`config.mk`:
```
export PLATFORM = asap7
export DESIGN_NAME = pipe_hazard_ctrl_flat
export DESIGN_NICKNAME = d
export VERILOG_FILES = /design/src/rtl/pipe_hazard_ctrl_if.sv /design/src/rtl/pipe_hazard_ctrl.sv /design/src/flat_wrapper.sv
export SDC_FILE = /design/constraint.sdc
export NUM_CORES = 1
export LEC_CHECK = 0
export BUFFER_PORTS_ARGS = -buffer_cell BUFx4_ASAP7_75t_R
export CAP_MARGIN = 20
export CORE_MARGIN = 0.75
export CORE_UTILIZATION = 48
export CORNER = BC
export DETAILED_ROUTE_END_ITERATION = 12
export PLACE_DENSITY_LB_ADDON = 0.2
export RECOVER_POWER = 50
export SETUP_SLACK_MARGIN = 2.0
export SKIP_LAST_GASP = 1
export SYNTH_ARGS = -nofsm -noshare
export SYNTH_HDL_FRONTEND = slang
export SYNTH_SLANG_ARGS = --single-unit
```
`constraint.sdc`:
```
# times in ps, capacitances in fF
create_clock -name clk -period 225 [get_ports clk]
set_clock_uncertainty 5 [all_clocks]
set_input_delay 11.25 -clock clk [delete_from_list [all_inputs] [get_ports clk]]
set_output_delay 11.25 -clock clk [all_outputs]
set_load 0.5 [all_outputs]
```
`src/rtl/pipe_hazard_ctrl_if.sv`:
```
// Control bundle between the rv32i pipeline registers and the hazard controller.
// The controller takes the slave side; the pipeline (or a testbench) takes the master side.
interface pipe_hazard_ctrl_if #(
   parameter int REG_WIDTH = 5,
   parameter int CNT_W     = 16
);
   logic                 is_loadE;
   logic [REG_WIDTH-1:0] Rs1D;
   logic [REG_WIDTH-1:0] Rs2D;
   logic [REG_WIDTH-1:0] Rs1E;
   logic [REG_WIDTH-1:0] Rs2E;
   logic [REG_WIDTH-1:0] RdE;
   logic [REG_WIDTH-1:0] RdM;
   logic [REG_WIDTH-1:0] RdW;
   logic                 regwriteM;
   logic                 regwriteW;
   logic                 PCSrcE;
   logic                 dmem_req;
   logic                 dmem_ready;

   logic                 stallF;
   logic                 stallD;
   logic                 stallE;
   logic                 stallM;
   logic                 flushD;
   logic                 flushE;
   logic                 flushW;
   logic [1:0]           forwardAE;
   logic [1:0]           forwardBE;
   logic                 mem_err;
   logic [CNT_W-1:0]     stall_cnt;
   logic [CNT_W-1:0]     flush_cnt;

   modport master (
      output is_loadE, Rs1D, Rs2D, Rs1E, Rs2E, RdE, RdM, RdW,
             regwriteM, regwriteW, PCSrcE, dmem_req, dmem_ready,
      input  stallF, stallD, stallE, stallM, flushD, flushE, flushW,
             forwardAE, forwardBE, mem_err, stall_cnt, flush_cnt
   );

   modport slave (
      input  is_loadE, Rs1D, Rs2D, Rs1E, Rs2E, RdE, RdM, RdW,
             regwriteM, regwriteW, PCSrcE, dmem_req, dmem_ready,
      output stallF, stallD, stallE, stallM, flushD, flushE, flushW,
             forwardAE, forwardBE, mem_err, stall_cnt, flush_cnt
   );
endinterface

```
`src/rtl/pipe_hazard_ctrl.sv`:
```
// Central stall/flush/forwarding controller for the 5-stage rv32i pipeline, with a
// data-memory wait sequencer, sticky timeout watchdog and saturating perf counters.
module pipe_hazard_ctrl #(
   parameter int REG_WIDTH = 5,
   parameter int TIMEOUT   = 16,
   parameter int CNT_W     = 16
) (
   input logic               clk,
   input logic               rst,
   pipe_hazard_ctrl_if.slave bus
);

   localparam int WCW = (TIMEOUT > 2) ? $clog2(TIMEOUT) : 1;

   typedef enum logic [1:0] {
      ST_RUN,
      ST_WAIT,
      ST_ERR
   } state_e;

   state_e           state_q, state_d;
   logic [WCW-1:0]   wait_cnt_q, wait_cnt_d;
   logic             mem_err_q, mem_err_d;
   logic [CNT_W-1:0] stall_cnt_q, flush_cnt_q;
   logic             lwStall;
   logic             memStall;

   // M-stage result is newer than W-stage, so it wins when both match.
   function automatic logic [1:0] fwdSel(input logic [REG_WIDTH-1:0] rs,
                                         input logic [REG_WIDTH-1:0] rdM,
                                         input logic [REG_WIDTH-1:0] rdW,
                                         input logic                 rwM,
                                         input logic                 rwW);
      if (rwM && (rdM != '0) && (rdM == rs)) return 2'b10;
      if (rwW && (rdW != '0) && (rdW == rs)) return 2'b01;
      return 2'b00;
   endfunction

   assign bus.forwardAE = fwdSel(bus.Rs1E, bus.RdM, bus.RdW, bus.regwriteM, bus.regwriteW);
   assign bus.forwardBE = fwdSel(bus.Rs2E, bus.RdM, bus.RdW, bus.regwriteM, bus.regwriteW);

   assign lwStall  = bus.is_loadE && (bus.RdE != '0) &&
                     ((bus.Rs1D == bus.RdE) || (bus.Rs2D == bus.RdE));
   assign memStall = bus.dmem_req && !bus.dmem_ready;

   always_ff @(posedge clk or posedge rst) begin
      if (rst) begin
         state_q    <= ST_RUN;
         wait_cnt_q <= '0;
         mem_err_q  <= 1'b0;
      end else begin
         state_q    <= state_d;
         wait_cnt_q <= wait_cnt_d;
         mem_err_q  <= mem_err_d;
      end
   end

   always_comb begin
      state_d    = state_q;
      wait_cnt_d = wait_cnt_q;
      mem_err_d  = mem_err_q;
      bus.stallF = 1'b0;
      bus.stallD = 1'b0;
      bus.stallE = 1'b0;
      bus.stallM = 1'b0;
      bus.flushD = 1'b0;
      bus.flushE = 1'b0;
      bus.flushW = 1'b0;

      unique case (state_q)
         ST_RUN: begin
            if (memStall) begin
               state_d    = ST_WAIT;
               wait_cnt_d = WCW'(1);
            end
         end
         ST_WAIT: begin
            if (!memStall) begin
               state_d    = ST_RUN;
               wait_cnt_d = '0;
            end else if (wait_cnt_q == WCW'(TIMEOUT - 1)) begin
               state_d   = ST_ERR;
               mem_err_d = 1'b1;
            end else begin
               wait_cnt_d = wait_cnt_q + WCW'(1);
            end
         end
         ST_ERR: begin
         end
         default: state_d = ST_RUN;
      endcase

      // A frozen E stage makes hazard decisions stale, so memory waits mask them.
      if ((state_q == ST_ERR) || memStall) begin
         bus.stallF = 1'b1;
         bus.stallD = 1'b1;
         bus.stallE = 1'b1;
         bus.stallM = 1'b1;
         bus.flushW = 1'b1;
      end else begin
         bus.stallF = lwStall;
         bus.stallD = lwStall;
         bus.flushD = bus.PCSrcE;
         bus.flushE = lwStall || bus.PCSrcE;
      end
   end

   always_ff @(posedge clk or posedge rst) begin
      if (rst) begin
         stall_cnt_q <= '0;
         flush_cnt_q <= '0;
      end else begin
         if (bus.stallF && (stall_cnt_q != '1)) stall_cnt_q <= stall_cnt_q + CNT_W'(1);
         if (bus.flushD && (flush_cnt_q != '1)) flush_cnt_q <= flush_cnt_q + CNT_W'(1);
      end
   end

   assign bus.mem_err   = mem_err_q;
   assign bus.stall_cnt = stall_cnt_q;
   assign bus.flush_cnt = flush_cnt_q;

endmodule

```
`src/flat_wrapper.sv`:
```
// flat-port wrapper written by rule: the top's interface ports become plain ports
module pipe_hazard_ctrl_flat 
#(
   parameter int REG_WIDTH = 5,
   parameter int TIMEOUT   = 16,
   parameter int CNT_W     = 16
)
  (clk, rst, bus_is_loadE, bus_Rs1D, bus_Rs2D, bus_Rs1E, bus_Rs2E, bus_RdE, bus_RdM, bus_RdW, bus_regwriteM, bus_regwriteW, bus_PCSrcE, bus_dmem_req, bus_dmem_ready, bus_stallF, bus_stallD, bus_stallE, bus_stallM, bus_flushD, bus_flushE, bus_flushW, bus_forwardAE, bus_forwardBE, bus_mem_err, bus_stall_cnt, bus_flush_cnt);
  pipe_hazard_ctrl_if #(.REG_WIDTH(REG_WIDTH), .CNT_W(CNT_W)) bus_i ();
  input logic clk;
  input logic rst;
  input wire logic [$bits(bus_i.is_loadE)-1:0] bus_is_loadE;
  input wire logic [$bits(bus_i.Rs1D)-1:0] bus_Rs1D;
  input wire logic [$bits(bus_i.Rs2D)-1:0] bus_Rs2D;
  input wire logic [$bits(bus_i.Rs1E)-1:0] bus_Rs1E;
  input wire logic [$bits(bus_i.Rs2E)-1:0] bus_Rs2E;
  input wire logic [$bits(bus_i.RdE)-1:0] bus_RdE;
  input wire logic [$bits(bus_i.RdM)-1:0] bus_RdM;
  input wire logic [$bits(bus_i.RdW)-1:0] bus_RdW;
  input wire logic [$bits(bus_i.regwriteM)-1:0] bus_regwriteM;
  input wire logic [$bits(bus_i.regwriteW)-1:0] bus_regwriteW;
  input wire logic [$bits(bus_i.PCSrcE)-1:0] bus_PCSrcE;
  input wire logic [$bits(bus_i.dmem_req)-1:0] bus_dmem_req;
  input wire logic [$bits(bus_i.dmem_ready)-1:0] bus_dmem_ready;
  output wire logic [$bits(bus_i.stallF)-1:0] bus_stallF;
  output wire logic [$bits(bus_i.stallD)-1:0] bus_stallD;
  output wire logic [$bits(bus_i.stallE)-1:0] bus_stallE;
  output wire logic [$bits(bus_i.stallM)-1:0] bus_stallM;
  output wire logic [$bits(bus_i.flushD)-1:0] bus_flushD;
  output wire logic [$bits(bus_i.flushE)-1:0] bus_flushE;
  output wire logic [$bits(bus_i.flushW)-1:0] bus_flushW;
  output wire logic [$bits(bus_i.forwardAE)-1:0] bus_forwardAE;
  output wire logic [$bits(bus_i.forwardBE)-1:0] bus_forwardBE;
  output wire logic [$bits(bus_i.mem_err)-1:0] bus_mem_err;
  output wire logic [$bits(bus_i.stall_cnt)-1:0] bus_stall_cnt;
  output wire logic [$bits(bus_i.flush_cnt)-1:0] bus_flush_cnt;
  assign bus_i.is_loadE = bus_is_loadE;
  assign bus_i.Rs1D = bus_Rs1D;
  assign bus_i.Rs2D = bus_Rs2D;
  assign bus_i.Rs1E = bus_Rs1E;
  assign bus_i.Rs2E = bus_Rs2E;
  assign bus_i.RdE = bus_RdE;
  assign bus_i.RdM = bus_RdM;
  assign bus_i.RdW = bus_RdW;
  assign bus_i.regwriteM = bus_regwriteM;
  assign bus_i.regwriteW = bus_regwriteW;
  assign bus_i.PCSrcE = bus_PCSrcE;
  assign bus_i.dmem_req = bus_dmem_req;
  assign bus_i.dmem_ready = bus_dmem_ready;
  assign bus_stallF = bus_i.stallF;
  assign bus_stallD = bus_i.stallD;
  assign bus_stallE = bus_i.stallE;
  assign bus_stallM = bus_i.stallM;
  assign bus_flushD = bus_i.flushD;
  assign bus_flushE = bus_i.flushE;
  assign bus_flushW = bus_i.flushW;
  assign bus_forwardAE = bus_i.forwardAE;
  assign bus_forwardBE = bus_i.forwardBE;
  assign bus_mem_err = bus_i.mem_err;
  assign bus_stall_cnt = bus_i.stall_cnt;
  assign bus_flush_cnt = bus_i.flush_cnt;
  pipe_hazard_ctrl #(.REG_WIDTH(REG_WIDTH), .TIMEOUT(TIMEOUT), .CNT_W(CNT_W)) u_core (.clk(clk), .rst(rst), .bus(bus_i));
endmodule
```
==> results of run 1 <==
-- placed cells by master, fill, tap and decap left out, types with 7 or more instances in the layout --
master,synthesis,routed
AND2x2,10,8
DFFASRHQNx1,39,39
NAND2x1,12,12
XNOR2x1,8,8
INVx1,40,40
XOR2x2,10,10
OR5x1,11,11
BUFx4,0,86
BUFx2,3,8
XNOR2x2,32,32
TIEHIx1,1,39
BUFx3,0,45
OAI21x1,12,12
AO21x1,7,7
OR3x1,9,9
-- per-stage QoR --
step | power (uW) | setup WS, ps
detailed placement | 275 | -5.37
floorplan | 236 | -15.7
global route | 442 | -1.03
finish | 428 | 5.21
CTS | 431 | 2.27
global placement | 274 | -0.621
-- repair_timing --
item / in CTS / in global routing
resized for setup: 1 / 0
endpoints found under the hold margin: 19 / 0
setup endpoints to repair: 15 / 11
cloned: 1 / 0
pin swaps: 3 / 11
setup buffers: 3 / 7
hold buffers: 2 / 0
-- final cells by class --
class                           instances  area, sq um  share of cell area, %
Clock buffer                            6        0.598                   1.13
Clock inverter                          2        0.175                  0.329
Inverter                               41         1.82                   3.43
Multi-Input combinational cell        158         19.3                   36.3
Sequential cell                        39         14.8                   27.8
Tap cell                               62         1.81                   3.40
Tie cell                               39         1.71                   3.21
Timing Repair Buffer                  134         12.9                   24.3
-- layer usage --
| layer | vias to the layer above | GRT usage (%) |
|---|---|---|
| M1 | 1105 | - |
| M7 | - | 0 |
| M4 | 55 | 2.66 |
| M6 | 0 | 0 |
| M2 | 1517 | 18.8 |
| M3 | 194 | 19.8 |
| M5 | 0 | 3.32 |
-- kinds of logic after synthesis --
kind of cell,Yosys count,share of synthesized area [%]
buf+inv,46,6.44
simple gates,75,20.2
flops,39,40.8
xor+xnor,50,22.5
other cells,1,0.121
compound gates,32,9.94
-- worst paths after layout --
path / start / endpoint / slack [ps] / depth (start not counted)
worst max-delay path: u_core.bus.stall_cnt[1]$_DFFE_PP0P_ / u_core.bus.stall_cnt[12]$_DFFE_PP0P_ / 5 / 6
worst min-delay path: bus_dmem_req / u_core.wait_cnt_q[3]$_DFFE_PP0P_ / 2 / 4
worst max register to register: u_core.bus.stall_cnt[1]$_DFFE_PP0P_ / u_core.bus.stall_cnt[12]$_DFFE_PP0P_ / 5 / 6
worst min register to register: u_core.bus.stall_cnt[15]$_DFFE_PP0P_ / u_core.bus.stall_cnt[15]$_DFFE_PP0P_ / 33 / 1
max in group asynchronous: rst / u_core.bus.stall_cnt[9]$_DFFE_PP0P_ / 129 / 4
min in group asynchronous: rst / u_core.bus.flush_cnt[15]$_DFFE_PP0P_ / 7 / 3
-- flip-flops by register name, indices dropped and copies added, names as in the netlist --
name                  cells
u_core.bus.flush_cnt     16
u_core.bus.stall_cnt     16
u_core.wait_cnt_q         4
u_core.state_q            2
u_core.bus.mem_err        1
-- power by group through the flow --
| stage | registers [uW] | logic (uW) | clock network [uW] |
|---|---|---|---|
| 4_1_cts | 180 | 89.8 | 161 |
| 3_5_place_dp | 186 | 88.7 | 0 |
| 2_1_floorplan | 186 | 50.2 | 0 |
| 6_report | 180 | 89.3 | 159 |
| 3_3_place_gp | 186 | 88.0 | 0 |
| 5_1_grt | 180 | 93.1 | 169 |
-- worst register-to-register path, stage by stage (launching register included) --
cell and delay [ps]:
DFFASRHQNx1 46, OR5x1 37, BUFx3 16, OR3x1 22, OR5x1 37, OR3x1 24, XNOR2x2 22
==> flow_summary.yaml, run 1 <==
placement:
  hpwlAfterDp_um: 601
  dp_cells: 460
  placed_area_sq_um: 51.3
  io_buffers: 86
  place_congestion: 0.548
synth:
  yosys.cell_types.count: 32
  yosysWarnings: 1
  yosysTopAreaCellShare_pct: 40.8
  ys.flop_type: "DFFASRHQNx1"
  async_reset_ff_share_pct: 100
  synthTopCellsByArea: "DFFASRHQNx1 (41%), XNOR2x2 (14%), INVx1 (4.8%)"
  yosysMostFrequentCell: "INVx1"
  syn-instance-count: 243
  ys_seq_area_share_pct: 40.8
  synth_common_cells: "INVx1 (40), DFFASRHQNx1 (39), XNOR2x2 (32)"
  ys_ff_latch: 39
  synth_top_cell_by_area: "DFFASRHQNx1"
  syn_area_sq_um: 36.2
  avgSynthCellArea_sq_um: 0.149
die:
  fp.dieArea_sq_um: 104
  rows: 31
  coreArea_sq_um: 72.3
  die_y_um: 10.2
  dieWidth_um: 10.2
  start_util_pct: 50.1
  num_io_pins: 87
critical_path:
  cp.buffers_inverters: 1
  crit_arrival_ps: 242
  cp-start-kind: "flip-flop"
  critPathMaxFanout: 2
  cp_cell_sequence: "OR5x1 > BUFx3 > OR3x1 > OR5x1 > OR3x1 > XNOR2x2"
  critical_path.top_delay_family: "simple AND/OR/NAND/NOR gates"
  end_kind: "flip-flop"
  path_class: "reg2reg"
  worstPathRequired_ps: 248
  critPathMaxStageDelay_ps: 46
  slowest_stage: "DFFASRHQNx1"
cts:
  clkSinkCount: 39
  cts_tree: "built"
  clkTransAtPathRegs_ps: 29
  htree_levels: 2
  clockBufferDepth: 2
  cts-root-buf: "BUFx2"
  clk_latency_ps: 40
  cts_buffers: 5
timing:
  finalHoldViolations: 0
  hold_slack_ps: 2.09
  fin_tns_setup_ps: 0
  period_share_pct: 97.7
  max_slew_margin_pct: 63.6
  slew_violations: 0
  max_freq_mhz: 4550
  setup_viol: 0
  tightest_slew_ps: 116
  rsz0062_at_grt: "true"
  period_minus_slack_ps: 220
global_route:
  grt_overflow_total: 0
  grt_max_degree: 22
  grt_pass1_wl_um: 1210
  grt_pass1_vias: 2884
  track_usage_pct: 9.17
power:
  switching_power_uw: 126
  seq_power_share_pct: 42.0
  sw_frac_of_total_pct: 29.4
  leakage_uw: 0.0388
  clkPwrFrac_pct: 37.1
  ir_worst_vdd_mv: 3.69
  pwr-share-comb_pct: 20.9
  internal_power_uw: 302
  powerDensity_nw_per_um2: 8060
drt:
  wl_m3_um: 376
  highest_layer: "M5"
  ant_nets: 0
  drc: 0
  m4_length_um: 72
  wl_per_cell_um: 1.54
  drt-pass1-iter-count: 2
  wirelength_m2_um: 243
  drt-initial-drc-count: 71
  avgViaCountPerCell: 5.97
  wl_um: 740
  num_vias: 2871
run:
  maxCapViolCount: 0
cells_and_area:
  finalNonFillerCells: 481
  final_util_pct: 73.5
  insertedDiodeCount: 0
  drive_gt1_share_pct: 52.0
  nNetsFinal: 461
  fin_area_sq_um: 53.1
  n_fill_cell: 390
  syn2layout_area_growth_pct: 46.7
worst_hold_path:
  hold_class: "in2reg"
outcome:
  status: "completed"
Power figures use the tool's default switching activity.
==> run 2, diff against run 1 <==
Settings changed: CELL_PAD_IN_SITES_DETAIL_PLACEMENT set to 0, CELL_PAD_IN_SITES_GLOBAL_PLACEMENT set to 2, CORE_UTILIZATION 48 to 31.
==> run 2 against run 1 <==
Compared with the run above:
- cell count rose by 2.3%
- clock power up 24%
- register-to-register slack worse by 3 ps
- hold slack gained 8.9 ps
- via count down 3.4%
- combinational power about the same
- flip-flop and latch count stayed put
- maximum frequency decreased by 1.1%
- sequential share of layout area shrank 0.14 points
- setup slack lost 2.6 ps
- critical path type unchanged
- largest cell class unchanged
==> flow_summary.yaml, run 2 (same netlist as run 1, synthesis figures left out) <==
power:
  leakage_uw: 0.0381
  p_total_uw: 467
  powerDensity_nw_per_um2: 8740
  ir_worst_vdd_mv: 3.21
timing:
  fin_tns_setup_ps: 0
  max_slew_margin_pct: 56.7
  period_share_pct: 98.8
  setup_ws_ps: 2.65
  slew_violations: 0
  tightest_slew_ps: 138
  setup_viol: 0
  rsz0062_at_grt: "true"
  max_freq_mhz: 4500
  finalHoldViolations: 0
  period_minus_slack_ps: 222
worst_hold_path:
  worstHoldStart: "bus_dmem_ready"
  holdPathEnd: "u_core.wait_cnt_q[0]$_DFFE_PP0P_"
  hold_class: "in2reg"
  hold_depth: 4
cells_and_area:
  n_fill_cell: 625
  final_cell_mix: "BUFx4 (91), INVx1 (40), DFFASRHQNx1 (39), TIEHIx1 (39), BUFx3 (38)"
  insertedDiodeCount: 0
  final_util_pct: 46.9
  seq_area_sq_um: 14.8
  drive_gt1_share_pct: 51.2
  syn2layout_area_growth_pct: 47.4
  nNetsFinal: 456
  multi_input_area_sq_um: 19.4
  final_common_cell: "BUFx4"
  fin_area_sq_um: 53.4
placement:
  io_buffers: 86
  hpwlAfterDp_um: 610
  place_ws_ps: -5.49
  placed_area_sq_um: 51.2
  place_congestion: 0.547
die:
  coreArea_sq_um: 114
  rows: 39
  die_y_um: 12.3
  num_io_pins: 87
  start_util_pct: 31.8
  dieWidth_um: 12.3
  fp.dieArea_sq_um: 151
critical_path:
  rrSetupSlack_ps: 3
  crit_arrival_ps: 247
  cp_cell_sequence: "OR5x1 > OR5x1 > NOR2x1 > AO32x2 > OR5x1 > XNOR2x2"
  slowest_stage: "DFFASRHQNx1"
  critPathMaxFanout: 6
  reg2regPathDepth: 6
  reg2reg_to: "u_core.bus.stall_cnt[4]$_DFFE_PP0P_"
  path_common_cell: "OR5x1"
  path_class: "reg2reg"
  worstPathRequired_ps: 249
  critPathMaxStageDelay_ps: 44
  timing.rr.start: "u_core.bus.stall_cnt[3]$_DFFE_PP0P_"
  critical_path.top_delay_family: "simple AND/OR/NAND/NOR gates"
  cp-start-kind: "flip-flop"
  cp.buffers_inverters: 0
  end_kind: "flip-flop"
global_route:
  grt_pass1_wl_um: 1280
  track_usage_pct: 6.57
  grt_max_degree: 40
  grt_pass1_vias: 2931
  grt_overflow_total: 0
cts:
  cts_tree: "built"
  clockBufferDepth: 2
  htree_levels: 2
  clkTransAtPathRegs_ps: 18
  clkSinkCount: 39
  cts-root-buf: "BUFx4"
  clk_latency_ps: 43
  cts_buffers: 5
outcome:
  status: "completed"
drt:
  wl_per_cell_um: 1.56
  ant_nets: 0
  avgViaCountPerCell: 5.64
  drt-initial-drc-count: 31
  drt-pass1-iter-count: 2
  drc: 0
  num_vias: 2774
  wl_um: 768
run:
  maxCapViolCount: 0
## run 2: per-layer routing
metal  share of wire (%)  global-route usage [%]  routed length [um]  up-vias
M1                     -                       -                   -     1098
M2                    37                    13.8                 285     1467
M3                    49                    13.1                 373      148
M4                   6.9                    2.31                  53       61
M5                   7.3                    3.09                  56        0
M6                     0                       0                   0        0
M7                     0                       0                   0        -
## run 2: repair_timing
action / 4_1_cts / 5_1_grt
hold buffers: 3 / 0
gates resized for setup: 1 / 0
hold endpoints to repair: 28 / 0
pin swaps: 2 / 4
gates cloned: 2 / 0
setup endpoints to repair: 16 / 13
setup buffers: 4 / 4
## run 2: stage by stage
| stage | hold WS (ps) | cells |
|---|---|---|
| final | 11.0 | 492 |
| after global routing | 10.7 | 492 |
| after CTS | 9.27 | 488 |
| after detailed placement | 32.5 | 471 |
| after global placement | 32.6 | 471 |
| after floorplan | 23.8 | 281 |
## run 2: worst max path at each step
stage / start / endpoint / slack, ps / cells past startpoint
after floorplan: u_core.bus.flush_cnt[0]$_DFFE_PP0P_ / u_core.bus.flush_cnt[10]$_DFFE_PP0P_ / -16 / 6
after global placement: u_core.bus.stall_cnt[4]$_DFFE_PP0P_ / u_core.bus.stall_cnt[4]$_DFFE_PP0P_ / -1 / 6
after detailed placement: u_core.bus.stall_cnt[4]$_DFFE_PP0P_ / u_core.bus.stall_cnt[4]$_DFFE_PP0P_ / -5 / 6
after CTS: u_core.bus.stall_cnt[3]$_DFFE_PP0P_ / u_core.bus.stall_cnt[4]$_DFFE_PP0P_ / 0.2 / 6
after global routing: u_core.bus.stall_cnt[3]$_DFFE_PP0P_ / u_core.bus.stall_cnt[4]$_DFFE_PP0P_ / -5 / 6
final: u_core.bus.stall_cnt[3]$_DFFE_PP0P_ / u_core.bus.stall_cnt[4]$_DFFE_PP0P_ / 3 / 6
## run 2: layout make-up
| cell class | instances | share of cell area (%) |
|---|---|---|
| Tap cell | 78 | 4.26 |
| Timing Repair Buffer | 128 | 23.2 |
| Multi-Input combinational cell | 159 | 36.4 |
| Inverter | 41 | 3.41 |
| Sequential cell | 39 | 27.7 |
| Tie cell | 39 | 3.19 |
| Clock buffer | 7 | 1.72 |
| Clock inverter | 1 | 0.137 |
## run 2: tightest hold or removal path: stages
cell,delay (ps)
BUFx4,14
INVx1,10
AND2x2,19
AO32x1,17
## run 2: where the power goes
group | total, uW | internal (uW) | switching, uW
clock network | 197 | 105 | 91.3
registers | 181 | 181 | 0
logic | 89.3 | 56.3 | 32.9
==> run 3, diff against run 2 <==
Settings changed: CORE_ASPECT_RATIO set to 1.5.
==> run 3 against run 2 <==
Compared with the run above:
- die area grew 0.45%
- wire length grew 0.26%
- first-iteration DRC count shrank 32%
- final area grew 0.71%
- count of clock-buffer cells in the layout grew 1
- register-to-register slack gained 3 ps
- setup slack gained 3.1 ps
- sequential share of layout area shrank 0.20 points
- clock power shrank 9%
- cell count grew 3.5%
- via count shrank 0.43%
- largest power group is now registers
==> flow_summary.yaml, run 3 (same netlist as run 1, synthesis figures left out) <==
outcome:
  status: "completed"
critical_path:
  cp_cell_sequence: "OR5x1 > OR5x1 > NOR2x1 > AO32x2 > BUFx3 > XNOR2x2"
  critPathMaxFanout: 6
  path_class: "reg2reg"
  crit_arrival_ps: 243
  cp.buffers_inverters: 1
  end_kind: "flip-flop"
  rrSetupSlack_ps: 6
  critical_path.top_delay_family: "simple AND/OR/NAND/NOR gates"
  critPathMaxStageDelay_ps: 44
  slowest_stage: "DFFASRHQNx1"
  crit_path_start: "u_core.bus.stall_cnt[4]$_DFFE_PP0P_"
  path_common_cell: "OR5x1"
  cp-start-kind: "flip-flop"
  timing.rr.start: "u_core.bus.stall_cnt[4]$_DFFE_PP0P_"
  critical_path_cell_count: 6
  reg2reg_to: "u_core.bus.stall_cnt[0]$_DFFE_PP0P_"
  worstPathRequired_ps: 249
  crit_end: "u_core.bus.stall_cnt[0]$_DFFE_PP0P_"
  reg2regPathDepth: 6
power:
  switching_power_uw: 119
  internal_power_uw: 331
  p_total_uw: 450
  clkPwrFrac_pct: 40.0
  sw_frac_of_total_pct: 26.4
  ir_worst_vdd_mv: 2.84
  pwr-share-comb_pct: 19.8
  seq_power_share_pct: 40.1
  leakage_uw: 0.0381
  powerDensity_nw_per_um2: 8370
cts:
  cts-root-buf: "BUFx4"
  clkTransAtPathRegs_ps: 17
  cts_buffers: 5
  clkSinkCount: 39
  htree_levels: 2
  cts_tree: "built"
  clockBufferDepth: 2
  clk_latency_ps: 42
drt:
  drc: 0
  wirelength_m2_um: 261
  drt-pass1-iter-count: 3
  avgViaCountPerCell: 5.43
  ant_nets: 0
  drt-initial-drc-count: 21
  wl_per_cell_um: 1.51
  num_vias: 2762
  wl_um: 770
  wl_m3_um: 404
  m4_length_um: 54
global_route:
  grt_pass1_wl_um: 1250
  track_usage_pct: 6.43
  grt_pass1_vias: 2810
  grt_overflow_total: 0
  grt_max_degree: 24
placement:
  place_congestion: 0.518
  place_ws_ps: -4.31
  io_buffers: 86
  hpwlAfterDp_um: 631
timing:
  max_freq_mhz: 4560
  period_share_pct: 97.4
  finalHoldViolations: 0
  tightest_slew_ps: 103
  period_minus_slack_ps: 219
  fin_tns_setup_ps: 0
  rsz0062_at_grt: "true"
  slew_violations: 0
  setup_viol: 0
  max_slew_margin_pct: 67.7
  setup_ws_ps: 5.80
die:
  coreArea_sq_um: 114
  num_io_pins: 87
  start_util_pct: 31.7
  rows: 48
  die_y_um: 14.7
  dieWidth_um: 10.3
  fp.dieArea_sq_um: 152
cells_and_area:
  nNetsFinal: 455
  final_common_cell: "BUFx4"
  drive_gt1_share_pct: 51.6
  syn2layout_area_growth_pct: 48.5
  final_util_pct: 47.1
  insertedDiodeCount: 0
  final_cell_mix: "BUFx4 (91), INVx1 (40), DFFASRHQNx1 (39), TIEHIx1 (39), BUFx3 (37)"
worst_hold_path:
  hold_class: "in2async"
run:
  maxCapViolCount: 0
run 3: metal layers:
layer	GRT usage, %	share of wire, %
M4	2.41	7.0
M3	13.8	52
M5	2.99	6.4
M7	0	0
M6	0	0
M2	12.1	34
run 3: worst min-delay path by stage:
stage,start,end,slack (ps)
after detailed placement,u_core.bus.stall_cnt[15]$_DFFE_PP0P_,u_core.bus.stall_cnt[15]$_DFFE_PP0P_,32
after CTS,rst,u_core.bus.flush_cnt[6]$_DFFE_PP0P_,7
after floorplan,bus_PCSrcE,u_core.bus.flush_cnt[15]$_DFFE_PP0P_,24
final,rst,u_core.bus.flush_cnt[5]$_DFFE_PP0P_,4
after global placement,u_core.bus.mem_err$_DFFE_PP0P_,u_core.bus.mem_err$_DFFE_PP0P_,32
after global routing,rst,u_core.bus.flush_cnt[14]$_DFFE_PP0P_,6
run 3: what timing repair did:
item                                    in CTS  in global routing
cloned                                       1                  0
hold buffers                                 3                  0
pin swaps                                    2                  5
gates resized for setup                      1                  1
setup buffers                                5                  1
hold endpoints to repair                    18                  0
endpoints found under the setup margin      13                 12
run 3: power groups by stage:
stage	clock network, uW	logic (uW)	registers [uW]
2_1_floorplan	0	50.2	186
3_3_place_gp	0	89.0	186
3_5_place_dp	0	89.0	186
4_1_cts	185	90.3	181
5_1_grt	193	93.2	180
6_report	180	89.3	181
run 3: layout make-up:
cell class                 count  area, sq um
sequential                    39         14.8
tap                           96         2.80
timing repair buffer         128         12.5
multi-input combinational    158         19.3
inverter                      41         1.82
fill                         640         60.3
clock buffer                   8        0.889
tie                           39         1.71
run 3: metrics by stage:
| stage | hold slack, ps | instances | instance area (sq um) |
|---|---|---|---|
| 6_report | 4.00 | 509 | 53.8 |
| 5_1_grt | 6.36 | 509 | 53.8 |
| 4_1_cts | 6.69 | 508 | 53.7 |
| 3_5_place_dp | 32.4 | 491 | 52.0 |
| 3_3_place_gp | 32.3 | 491 | 52.0 |
| 2_1_floorplan | 23.8 | 281 | 38.0 |
run 3: worst reg2reg max path, delay by kind of cell (launching register included):
kind            cells  stage delay [ps]
flops               1               44
simple gates        3               87
buf+inv             1               20
xor+xnor            1               21
compound gates      1               30
